[src/rtl/mem_access_unit.sv]
// MEM-stage data memory access unit: aligns stores, formats loads, stalls the pipeline across bus waits.
// Latency: 3 cycles per access with zero-wait memory (IDLE, WAIT, DONE); 1 cycle for non-memory ops.
// Backpressure: StallM stays high until the bus returns dmem_ready or the timeout fault fires.
module mem_access_unit #(
    parameter int unsigned TIMEOUT_CYCLES = 255
) (
    input  logic        clk,
    input  logic        reset,
    input  logic        MemReadM,
    input  logic        MemWriteM,
    input  logic [2:0]  funct3M,
    input  logic [63:0] ALU_ResultM,
    input  logic [63:0] WriteDataM,
    input  logic        RegWriteM,
    output logic        dmem_req,
    output logic        dmem_we,
    output logic [63:0] dmem_addr,
    output logic [7:0]  dmem_be,
    output logic [63:0] dmem_wdata,
    input  logic        dmem_ready,
    input  logic [63:0] dmem_rdata,
    output logic        StallM,
    output logic [63:0] ReadDataM,
    output logic        RegWriteO,
    output logic        fault_o
);

    typedef enum logic [1:0] {S_IDLE, S_WAIT, S_DONE} state_t;

    localparam logic [15:0] LP_TIMEOUT = 16'(TIMEOUT_CYCLES);

    state_t      r_state;
    state_t      w_state_nxt;
    logic        r_req;
    logic        r_we;
    logic [63:0] r_addr;
    logic [7:0]  r_be;
    logic [63:0] r_wdata;
    logic [2:0]  r_f3;
    logic [2:0]  r_lane;
    logic [63:0] r_rdata;
    logic        r_fault;
    logic [15:0] r_cnt;

    logic        w_mem_op;
    logic [2:0]  w_lane;
    logic        w_misalign;
    logic        w_illegal;
    logic [7:0]  w_be;
    logic [63:0] w_wdata;
    logic [63:0] w_rd_shift;
    logic [63:0] w_fmt;
    logic [15:0] w_cnt_nxt;
    logic        w_issue;
    logic        w_flt_idle;
    logic        w_rsp;
    logic        w_tmo;

    assign w_mem_op  = MemReadM | MemWriteM;
    assign w_lane    = ALU_ResultM[2:0];
    assign w_cnt_nxt = r_cnt + 16'd1;

    always_comb begin
        w_misalign = 1'b0;
        w_be       = 8'h01 << w_lane;
        case (funct3M[1:0])
            2'b01: begin w_misalign = w_lane[0];    w_be = 8'h03 << w_lane; end
            2'b10: begin w_misalign = |w_lane[1:0]; w_be = 8'h0F << w_lane; end
            2'b11: begin w_misalign = |w_lane;      w_be = 8'hFF;           end
            default: ;
        endcase
    end

    // Stores have no unsigned forms, and 111 is not a defined access size.
    assign w_illegal = (MemReadM & MemWriteM) | (MemWriteM & funct3M[2]) |
                       (funct3M == 3'b111) | w_misalign;
    assign w_wdata   = WriteDataM << {w_lane, 3'b000};

    assign w_rd_shift = dmem_rdata >> {r_lane, 3'b000};

    always_comb begin
        w_fmt = dmem_rdata;
        case (r_f3)
            3'b000:  w_fmt = {{56{w_rd_shift[7]}},  w_rd_shift[7:0]};
            3'b001:  w_fmt = {{48{w_rd_shift[15]}}, w_rd_shift[15:0]};
            3'b010:  w_fmt = {{32{w_rd_shift[31]}}, w_rd_shift[31:0]};
            3'b100:  w_fmt = {56'd0, w_rd_shift[7:0]};
            3'b101:  w_fmt = {48'd0, w_rd_shift[15:0]};
            3'b110:  w_fmt = {32'd0, w_rd_shift[31:0]};
            default: w_fmt = dmem_rdata;
        endcase
    end

    always_ff @(posedge clk or posedge reset) begin
        if (reset) r_state <= S_IDLE;
        else       r_state <= w_state_nxt;
    end

    always_comb begin
        w_state_nxt = r_state;
        StallM      = 1'b0;
        ReadDataM   = 64'd0;
        fault_o     = 1'b0;
        RegWriteO   = RegWriteM;
        w_issue     = 1'b0;
        w_flt_idle  = 1'b0;
        w_rsp       = 1'b0;
        w_tmo       = 1'b0;
        case (r_state)
            S_IDLE: begin
                if (w_mem_op) begin
                    StallM    = 1'b1;
                    RegWriteO = 1'b0;
                    if (w_illegal) begin
                        w_flt_idle  = 1'b1;
                        w_state_nxt = S_DONE;
                    end else begin
                        w_issue     = 1'b1;
                        w_state_nxt = S_WAIT;
                    end
                end
            end
            S_WAIT: begin
                StallM    = 1'b1;
                RegWriteO = 1'b0;
                if (dmem_ready) begin
                    w_rsp       = 1'b1;
                    w_state_nxt = S_DONE;
                end else if (w_cnt_nxt == LP_TIMEOUT) begin
                    w_tmo       = 1'b1;
                    w_state_nxt = S_DONE;
                end
            end
            S_DONE: begin
                ReadDataM   = r_rdata;
                fault_o     = r_fault;
                RegWriteO   = RegWriteM & ~r_fault;
                w_state_nxt = S_IDLE;
            end
            default: w_state_nxt = S_IDLE;
        endcase
    end

    always_ff @(posedge clk or posedge reset) begin
        if (reset) begin
            r_req   <= 1'b0;
            r_we    <= 1'b0;
            r_addr  <= 64'd0;
            r_be    <= 8'd0;
            r_wdata <= 64'd0;
            r_f3    <= 3'd0;
            r_lane  <= 3'd0;
            r_rdata <= 64'd0;
            r_fault <= 1'b0;
            r_cnt   <= 16'd0;
        end else begin
            if (w_issue) begin
                r_req   <= 1'b1;
                r_we    <= MemWriteM;
                r_addr  <= {ALU_ResultM[63:3], 3'b000};
                r_be    <= w_be;
                r_wdata <= w_wdata;
                r_f3    <= funct3M;
                r_lane  <= w_lane;
                r_rdata <= 64'd0;
            end
            if (w_flt_idle) begin
                r_fault <= 1'b1;
                r_rdata <= 64'd0;
            end
            if (r_state == S_WAIT) begin
                if (w_rsp) begin
                    r_req   <= 1'b0;
                    r_rdata <= r_we ? 64'd0 : w_fmt;
                    r_cnt   <= 16'd0;
                end else if (w_tmo) begin
                    r_req   <= 1'b0;
                    r_fault <= 1'b1;
                    r_rdata <= 64'd0;
                    r_cnt   <= 16'd0;
                end else begin
                    r_cnt   <= w_cnt_nxt;
                end
            end
            if (r_state == S_DONE) r_fault <= 1'b0;
        end
    end

    assign dmem_req   = r_req;
    assign dmem_we    = r_we;
    assign dmem_addr  = r_addr;
    assign dmem_be    = r_be;
    assign dmem_wdata = r_wdata;

endmodule

[config.mk]
export PLATFORM = ihp-sg13g2
export DESIGN_NAME = mem_access_unit
export DESIGN_NICKNAME = d
export VERILOG_FILES = /design/src/rtl/mem_access_unit.sv
export SDC_FILE = /design/constraint.sdc
export NUM_CORES = 1
export LEC_CHECK = 0
export BUFFER_PORTS_ARGS = -buffer_cell sg13g2_buf_2
export CORE_ASPECT_RATIO = 0.7
export CORE_MARGIN = 18
export CORE_UTILIZATION = 35
export CTS_BUF_LIST = sg13g2_buf_16
export CTS_CLUSTER_DIAMETER = 40
export CTS_CLUSTER_SIZE = 4
export DETAILED_ROUTE_END_ITERATION = 6
export HOLD_SLACK_MARGIN = 0.15
export PLACE_DENSITY_LB_ADDON = 0.2
export SLEW_MARGIN = 40
export SYNTH_ARGS = -nofsm -noshare
export SYNTH_HDL_FRONTEND = slang
export SYNTH_SLANG_ARGS = --single-unit
[constraint.sdc]
create_clock -name clk -period 10.4 [get_ports clk]
set_input_delay 0.52 -clock clk [delete_from_list [all_inputs] [get_ports clk]]
set_output_delay 0.52 -clock clk [all_outputs]
set_load 0.05 [all_outputs]
==> results of run 1 <==
registers in the layout (all words and copies together), names as in the netlist, 2 cells and up:
register and count:
r_f3 3, dmem_addr 61, dmem_wdata 64, r_rdata 64, dmem_be 8, r_cnt 16, r_state 2, r_lane 3
power by group through the flow:
stage                     logic (uW)  clock network, uW  registers (uW)
after floorplan                  731                  0            2020
after global placement          1500                  0            1670
after detailed placement        1500                  0            1670
after CTS                       1510               1810            1670
after global routing            1610               1860            1690
final                           1510               1800            1660
per-stage QoR:
step           hold slack (ns)  utilization [%]
2_1_floorplan           0.2614                -
3_3_place_gp            0.2721            41.27
3_5_place_dp            0.2773            41.27
4_1_cts                 0.2830            48.03
5_1_grt                 0.2914            48.03
6_report                0.2785            48.03
metal layers:
layer / part of all wire [%] / wire length (microns)
Metal2: 50 / 34640
Metal5: 0.012 / 8
Metal3: 48 / 33010
Metal4: 1.9 / 1307
cells by family after synthesis:
family          after synthesis  synth area share (%)
compound gates              328                 13.25
buf+inv                     150                 5.628
mux                         231                 22.17
xor+xnor                      4                0.2424
other cells                   1               0.03030
flops                       224                 45.81
simple gates                371                 12.86
worst max path at each step:
stage,from,endpoint,slack [ns],depth (start not counted)
floorplan,reset,dmem_addr[10],5.88,1
global placement,MemWriteM,dmem_wdata[17],7.73,12
detailed placement,MemWriteM,dmem_wdata[17],7.66,12
CTS,r_cnt[4],r_rdata[37],7.67,11
global route,r_cnt[4],r_rdata[37],7.36,11
finish,r_cnt[4],r_rdata[37],7.69,11
worst max-delay path, cell delays in order (launching register included):
cell,delay [ns]
dfrbpq_1,0.22
nand4_1,0.33
nor3_2,0.29
mux2_1,0.22
a221oi_1,0.35
buf_1,0.28
buf_1,0.20
buf_1,0.19
buf_1,0.18
buf_1,0.17
nand2_1,0.08
o21ai_1,0.05
placed cells by master, fill, tap and decap left out, types with 6 or more instances in the layout:
| cell type | n |
|---|---|
| nor2_1 | 21 |
| o21ai_1 | 165 |
| nand3_1 | 12 |
| inv_1 | 34 |
| buf_2 | 402 |
| dfrbpq_1 | 224 |
| nand2b_1 | 12 |
| nand4_1 | 6 |
| inv_2 | 13 |
| nor2b_1 | 24 |
| a21oi_1 | 93 |
| a22oi_1 | 39 |
| mux2_1 | 174 |
| buf_16 | 97 |
| nand2_1 | 177 |
| and2_1 | 81 |
| mux4_1 | 56 |
| a21o_1 | 22 |
| nor3_1 | 21 |
| buf_1 | 185 |
| a221oi_1 | 9 |
cell type report:
type | count | area (sq um)
Fill cell | 3879 | 34930
Multi-Input combinational cell | 934 | 11620
Sequential cell | 224 | 10970
Timing Repair Buffer | 587 | 4990
Clock buffer | 97 | 4400
Clock inverter | 23 | 148.8
Inverter | 24 | 130.6
Tie cell | 3 | 21.77
==> flow_summary_export.csv, run 1 <==
group,metric,value,unit
sta,setup_ws,7.693,ns
power_and_ir_drop,power_density,154.0,nW/um^2
logic_synthesis,ys_types,36,
logic_synthesis,synthTopCellsByArea,"dfrbpq_1 (46%), mux2_1 (13%), mux4_1 (8.9%), o21ai_1 (6.2%), nand2_1 (5.4%)",
worst_setup_path,end_kind,"flip-flop",
worst_setup_path,r2r_cells,11,
worst_setup_path,crit_type,"reg2reg",
sta,relSlewSlack,79.86,%
power_and_ir_drop,p_switching,1505,uW
worst_hold_path,hp-start,"dmem_wdata[31]",
sta,fmax,369.4,MHz
cts,cts_made_buffers,82,
logic_synthesis,synth_top_cells_by_count,"dfrbpq_1 (224), nand2_1 (177), mux2_1 (174)",
worst_setup_path,reg2reg_from,"r_cnt[4]",
die,die_w,348.7,microns
sta,worst_pin_slew,0.5050,ns
worst_setup_path,required,10.57,ns
global_routing,grt_pass1_vias,12920,
outcome,outcome,"finished, violations left",
sta,skew,0.01726,ns
power_and_ir_drop,swShare,30.27,%
layout,fin_nets,2057,
placed_design,pre_cts_slack,7.660,ns
cts,postCtsSetupBuffers,0,
worst_setup_path,r2r_slack,7.69,ns
global_routing,grt_pass1_wl,100400,microns
cts,tritoncts,"built",
logic_synthesis,synth_cells,1309,
drt,drt-pass1-iter-count,4,
placed_design,place_area,27740,sq um
logic_synthesis,netlist.top_cell.by_area,"dfrbpq_1",
sta,fin_crit_sh,26.03,%
worst_hold_path,min_to,"dmem_wdata[31]",
sta,hold_viol,0,
logic_synthesis,syn_area_per_cell,18.30,sq um
die,coreArea,67220,sq um
worst_hold_path,hold_class,"reg2reg",
sta,fin_crit,2.707,ns
cts,root_buffer,"buf_16",
logic_synthesis,synth_top_area_share,45.81,%
layout,areaGrowthSynthToFinish,34.80,%
worst_setup_path,r2r-end,"r_rdata[37]",
drt,wirelength,68970,microns
logic_synthesis,synth_warnings,1,
power_and_ir_drop,irDropWorstVdd,2389,uV
drt,vias,11950,
sta,setup_viol,0,
global_routing,grt_overflow,0,
worst_hold_path,min_path_cells,2,
die,ios,406,
layout,layout-drive-gt1-share,27.38,%
layout,diodes,0,
power_and_ir_drop,p_seq_share,33.5,%
sta,drv_slew,0,
drt,viasPerCell,6.316,
logic_synthesis,synth.most_common_cell,"dfrbpq_1",
logic_synthesis,ys_seq_area_share,45.81,%
die,placementRows,57,
placed_design,dp_hpwl,56300,microns
cts,insertion_delay,0.32,ns
layout,finalNonFillerCells,1892,
power_and_ir_drop,combPwrFrac,30.3,%
cts,cts_max_path_buffers,3,
global_routing,busiest_layer,"Metal2",
die,die_h,254.9,microns
sta,setup_tns,0,ns
logic_synthesis,yosys_most_used_dff,"dfrbpq_1",
cts,cts_hold_buf,0,
placed_design,gp_congestion,0.5881,
cts,htree_levels,4,
global_routing,grt_usage,9.874,%
logic_synthesis,synth-seq-cells,224,
global_routing,antenna_found_initial,0,
worst_setup_path,path_max_fanout,7,
global_routing,grt_use_metal4,0.1959,%
power_and_ir_drop,intPower,3465,uW
drt,ant_nets,0,
drt,first_iter_violations,557,
drt,drc,0,
logic_synthesis,syn_area,23950,sq um
die,start_util,35.63,%
cts,cts.sinks,224,
die,die_area,88870,sq um
cts,cts.clk_slew.worst_paths,0.02,ns
worst_setup_path,cp.arrival,2.88,ns
power_and_ir_drop,leakagePower,2.445,uW
worst_setup_path,setup.worst_path.start_class,"flip-flop",
die,nWellTaps,0,
cts,cts_repair_resize_count,0,
outcome,violations,"fanout limit",
drt,routedWlPerCell,36.45,microns
global_routing,use_metal3,17.46,%
placed_design,portBuffers,402,
run,maxCapViolCount,0,
power_and_ir_drop,p_total,4972,uW
global_routing,use_metal2,22.29,%
sta,rsz0062_at_grt,"no",
layout,stdcell_area,32290,sq um
power_and_ir_drop,clkPwrFrac,36.2,%
sta,drv_fanout,1,
placed_design,dp.cells,1772,
global_routing,grt_max_degree,17,
No activity file was read; power rests on OpenSTA's default activity.
==> run 2: changes to the inputs <==
clock period = 2.65 ns   (was 10.4 ns; I/O delays follow)
==> run 2 against run 1 <==
Compared with the run above:
- the flow still finishes with violations (fanout limit)
- sequential power rose to 3.9 times the previous value
- cell area rose by 4.4%
- clock power grew to 3.3 times the previous value
- power increased to 3.8 times the previous value
- global-route usage is 0.41 points higher
==> flow_summary_export.csv, run 2 (synthesized netlist as in run 1, its figures left out) <==
group,metric,value,unit
worst_setup_path,slowest_delay,0.37,ns
cts,insertion_delay,0.31,ns
global_routing,grt_overflow,0,
sta,drv_slew,0,
worst_setup_path,r2r_cells,9,
run,maxCapViolCount,0,
drt,ant_nets,0,
cts,cts_repair_resize_count,0,
sta,skew,0.008164,ns
drt,vias,12550,
die,start_util,35.63,%
drt,routedWlPerCell,35.55,microns
sta,drv_fanout,1,
worst_setup_path,end_kind,"flip-flop",
sta,rsz0062_at_grt,"no",
placed_design,portBuffers,402,
placed_design,gp_congestion,0.5806,
sta,worst_pin_slew,0.5016,ns
power_and_ir_drop,power_density,553.3,nW/um^2
outcome,violations,"fanout limit",
sta,hold_viol,0,
worst_setup_path,crit_type,"reg2reg",
worst_setup_path,crit_chain,"nand4_1 -> nor3_2 -> mux2_1 -> a221oi_1 -> buf_8 -> buf_1 -> buf_1 -> nand2_1 -> o21ai_1",
sta,setup_ws,0.5184,ns
die,placementRows,57,
global_routing,grt_usage,10.29,%
placed_design,dp.cells,1792,
outcome,outcome,"finished, violations left",
cts,postCtsSetupBuffers,0,
power_and_ir_drop,irDropWorstVdd,14780,uV
layout,finalNonFillerCells,2015,
sta,finalHoldWorstSlack,0.1981,ns
sta,fin_crit,2.132,ns
sta,setup_tns,0,ns
drt,drc,0,
layout,areaGrowthSynthToFinish,40.79,%
cts,tritoncts,"built",
worst_setup_path,cp.arrival,2.30,ns
worst_setup_path,cpMaxStageDelayCell,"nand4_1",
sta,relSlewSlack,80.00,%
die,ios,406,
worst_setup_path,required,2.82,ns
die,die_h,254.9,microns
drt,viasPerCell,6.229,
die,die_area,88870,sq um
cts,htree_levels,4,
layout,fin_nets,2198,
global_routing,antenna_found_initial,0,
drt,wirelength,71630,microns
worst_setup_path,setup.worst_path.start_class,"flip-flop",
cts,cts.clk_slew.worst_paths,0.02,ns
die,die_w,348.7,microns
cts,cts_max_path_buffers,3,
layout,diodes,0,
cts,cts.sinks,224,
drt,first_iter_violations,720,
global_routing,grt_pass1_wl,104500,microns
die,nWellTaps,0,
layout,layout_commonest_cell,"buf_2",
layout,layout_common_cells,"buf_2 (408), dfrbpq_1 (224), buf_1 (197)",
placed_design,pre_cts_slack,0.5206,ns
power_and_ir_drop,leakagePower,2.385,uW
global_routing,grt_pass1_vias,13350,
sta,fmax,469.1,MHz
cts,root_buffer,"buf_16",
drt,drt-pass1-iter-count,5,
sta,setup_viol,0,
layout,layout-drive-gt1-share,25.16,%
cts,cts_made_buffers,80,
die,coreArea,67220,sq um
cts,cts_hold_buf,123,
worst_hold_path,hold_class,"in2async",
sta,fin_crit_sh,80.44,%
worst_setup_path,path_max_fanout,8,
placed_design,dp_hpwl,57030,microns
worst_setup_path,crit_top_cell,"buf_1",
global_routing,grt_max_degree,17,
## run 2: worst paths after layout
kind | from | endpoint | slack (ns)
min in group clk | WriteDataM[9] | dmem_wdata[17] | 0.20
hold / removal | reset | dmem_addr[21] | 0.20
max in group asynchronous | reset | dmem_wdata[26] | 1.68
setup reg to reg | r_cnt[4] | r_rdata[63] | 0.52
setup / recovery | r_cnt[4] | r_rdata[63] | 0.52
hold reg to reg | dmem_wdata[3] | dmem_wdata[3] | 0.28
## run 2: through the flow
step                      total power [uW]  cell area (sq um)  util, %
final                                18660              33720    50.17
after global routing                 19360              33720    50.17
after CTS                            18670              33720    50.17
after detailed placement             12520              27920    41.54
after global placement               12490              27920    41.54
after floorplan                      10750              23970        -
## run 2: area by class of cell
class                           count  area, sq um
Inverter                           24        132.5
Clock inverter                     19        119.8
Clock buffer                       81         3674
Sequential cell                   224        10970
Timing Repair Buffer              730         7178
Fill cell                        3784        33500
Multi-Input combinational cell    934        11620
Tie cell                            3        21.77
## run 2: metal layers
layer	routed length [microns]	track usage (%)
Metal5	16	0
Metal3	33360	17.53
Metal4	1809	0.3249
Metal2	36440	23.94
## run 2: worst max-delay path, delay by kind of cell (launching register included)
kind / cells / cell delay, ns
buffers and inverters: 3 / 0.45
DFF: 1 / 0.23
muxes: 1 / 0.22
and+or+nand+nor: 3 / 0.74
AOI/OAI and AO/OA: 2 / 0.35
## run 2: where the power goes
part	switching [uW]	internal (uW)	total, uW
clock network	1560	4450	6010
registers	455	6090	6550
logic	3790	2310	6100
==> run 3: changes to the inputs <==
clock period = 1.9 ns   (was 2.65 ns; I/O delays follow)
==> run 3 against run 2 <==
Compared with the run above:
- the flow still finishes with violations (fanout limit)
- clock power grew 40%
- non-clock buffer count rose by 50
- cell count grew 2.7%
- cell area grew 2.2%
- maximum frequency up 26%
- core utilization rose by 1.1 points
- sequential power rose by 39%
- die area unchanged
==> flow_summary_export.csv, run 3 (synthesized netlist as in run 1, its figures left out) <==
group,metric,value,unit
sta,worst_pin_slew,0.4905,ns
sta,fmax,591.0,MHz
worst_setup_path,r2r_cells,7,
worst_setup_path,required,2.08,ns
global_routing,grt_overflow,0,
sta,setup_viol,0,
run,maxCapViolCount,0,
worst_setup_path,cp.arrival,1.87,ns
sta,drv_fanout,1,
cts,cts.sinks,224,
cts,insertion_delay,0.31,ns
die,coreArea,67220,sq um
worst_setup_path,setup.worst_path.start_class,"flip-flop",
layout,layout-drive-gt1-share,25.91,%
drt,drt-pass1-iter-count,5,
power_and_ir_drop,leakagePower,2.352,uW
sta,fin_crit_sh,89.05,%
worst_setup_path,reg2reg_from,"r_cnt[4]",
sta,skew,0.01754,ns
die,placementRows,57,
sta,setup_tns,0,ns
die,die_w,348.7,microns
global_routing,grt_usage,10.49,%
cts,htree_levels,4,
die,start_util,35.63,%
drt,first_iter_violations,716,
drt,wirelength,73340,microns
drt,drc,0,
worst_setup_path,path_max_fanout,6,
worst_setup_path,critPathCapture,"r_state[1]",
cts,cts_max_path_buffers,3,
global_routing,grt_pass1_vias,13660,
global_routing,grt_max_degree,17,
placed_design,portBuffers,402,
placed_design,dp_hpwl,58090,microns
drt,viasPerCell,6.157,
die,nWellTaps,0,
die,die_area,88870,sq um
layout,fin_nets,2249,
worst_setup_path,timing.critical_path.from,"r_cnt[4]",
global_routing,grt_pass1_wl,106700,microns
sta,rsz0062_at_grt,"no",
worst_setup_path,r2r-end,"r_state[1]",
sta,fin_crit,1.692,ns
die,die_h,254.9,microns
layout,areaGrowthSynthToFinish,43.96,%
power_and_ir_drop,power_density,763.2,nW/um^2
worst_setup_path,r2r_slack,0.21,ns
outcome,violations,"fanout limit",
layout,diodes,0,
layout,fillers,3734,
power_and_ir_drop,irDropWorstVdd,9799,uV
outcome,outcome,"finished, violations left",
sta,drv_slew,0,
sta,relSlewSlack,80.44,%
worst_setup_path,crit_type,"reg2reg",
cts,cts_made_buffers,81,
placed_design,gp_congestion,0.5874,
drt,routedWlPerCell,35.45,microns
worst_hold_path,hold_class,"in2async",
die,ios,406,
layout,layout_commonest_cell,"buf_2",
global_routing,antenna_found_initial,0,
cts,cts.clk_slew.worst_paths,0.02,ns
worst_setup_path,end_kind,"flip-flop",
power_and_ir_drop,p_total,26320,uW
layout,layout_common_cells,"buf_2 (427), dfrbpq_1 (224), buf_1 (196)",
cts,tritoncts,"built",
cts,root_buffer,"buf_16",
sta,hold_viol,0,
drt,vias,12740,
drt,ant_nets,0,
run 3: changes by cell type in the layout (fill, tap and decap cells not counted), sizes merged:
| cell | before | now |
|---|---|---|
| inv | 43 | 47 |
| buf | 688 | 716 |
| dlygate4sd3 | 123 | 145 |
run 3: critical path: stages (launching register included):
cell and delay (ns):
dfrbpq_1 0.21, nand4_1 0.22, buf_1 0.16, or4_1 0.23, or2_1 0.12, o21ai_1 0.33, buf_1 0.18, nor2b_1 0.10
run 3: how the worst min path moves through the flow:
stage,startpoint,to,slack (ns),cells after the start
floorplan,WriteDataM[0],dmem_wdata[0],0.20,2
global placement,dmem_wdata[30],dmem_wdata[30],0.27,2
detailed placement,r_rdata[52],r_rdata[52],0.28,2
CTS,ALU_ResultM[1],dmem_be[0],0.15,4
global route,WriteDataM[35],dmem_wdata[43],0.15,4
finish,reset,r_rdata[45],0.16,3
run 3: layout make-up:
cell class / count / area, sq um / share of cell area (%)
tie: 3 / 21.77 / 0.06314
multi-input combinational: 934 / 11620 / 33.71
sequential: 224 / 10970 / 31.82
timing repair buffer: 780 / 7911 / 22.94
inverter: 24 / 136.1 / 0.3946
clock buffer: 81 / 3674 / 10.66
clock inverter: 23 / 141.5 / 0.4104
run 3: power by group:
part	total, uW	internal, uW	switching (uW)
clock	8390	6210	2170
sequential	9110	8500	613
combinational	8820	3400	5410
run 3: per-stage QoR:
| stage | instance area (sq um) | worst slack [ns] | utilization, % | std cells | hold WS [ns] |
|---|---|---|---|---|---|
| finish | 34480 | 0.2080 | 51.30 | 2069 | 0.1625 |
| global route | 34480 | 0.01576 | 51.30 | 2069 | 0.1534 |
| CTS | 34410 | 0.1184 | 51.18 | 2064 | 0.1519 |
| detailed placement | 28290 | 0.1765 | 42.08 | 1819 | 0.2766 |
| global placement | 28290 | 0.1841 | 42.08 | 1819 | 0.2714 |
| floorplan | 23970 | 0.4076 | - | 1311 | 0.2001 |
run 3: metal layers:
layer	GRT usage, %	up-vias	routed length (microns)
Metal1	-	6402	-
Metal2	23.85	6097	36680
Metal3	18.32	240	34850
Metal4	0.3440	0	1813
Metal5	0	-	0
run 3: repair_timing:
action,CTS,global route
setup buffers,0,1
resized for setup,0,1
setup endpoints to repair,0,8
hold endpoints to repair,159,3
hold buffers,141,4
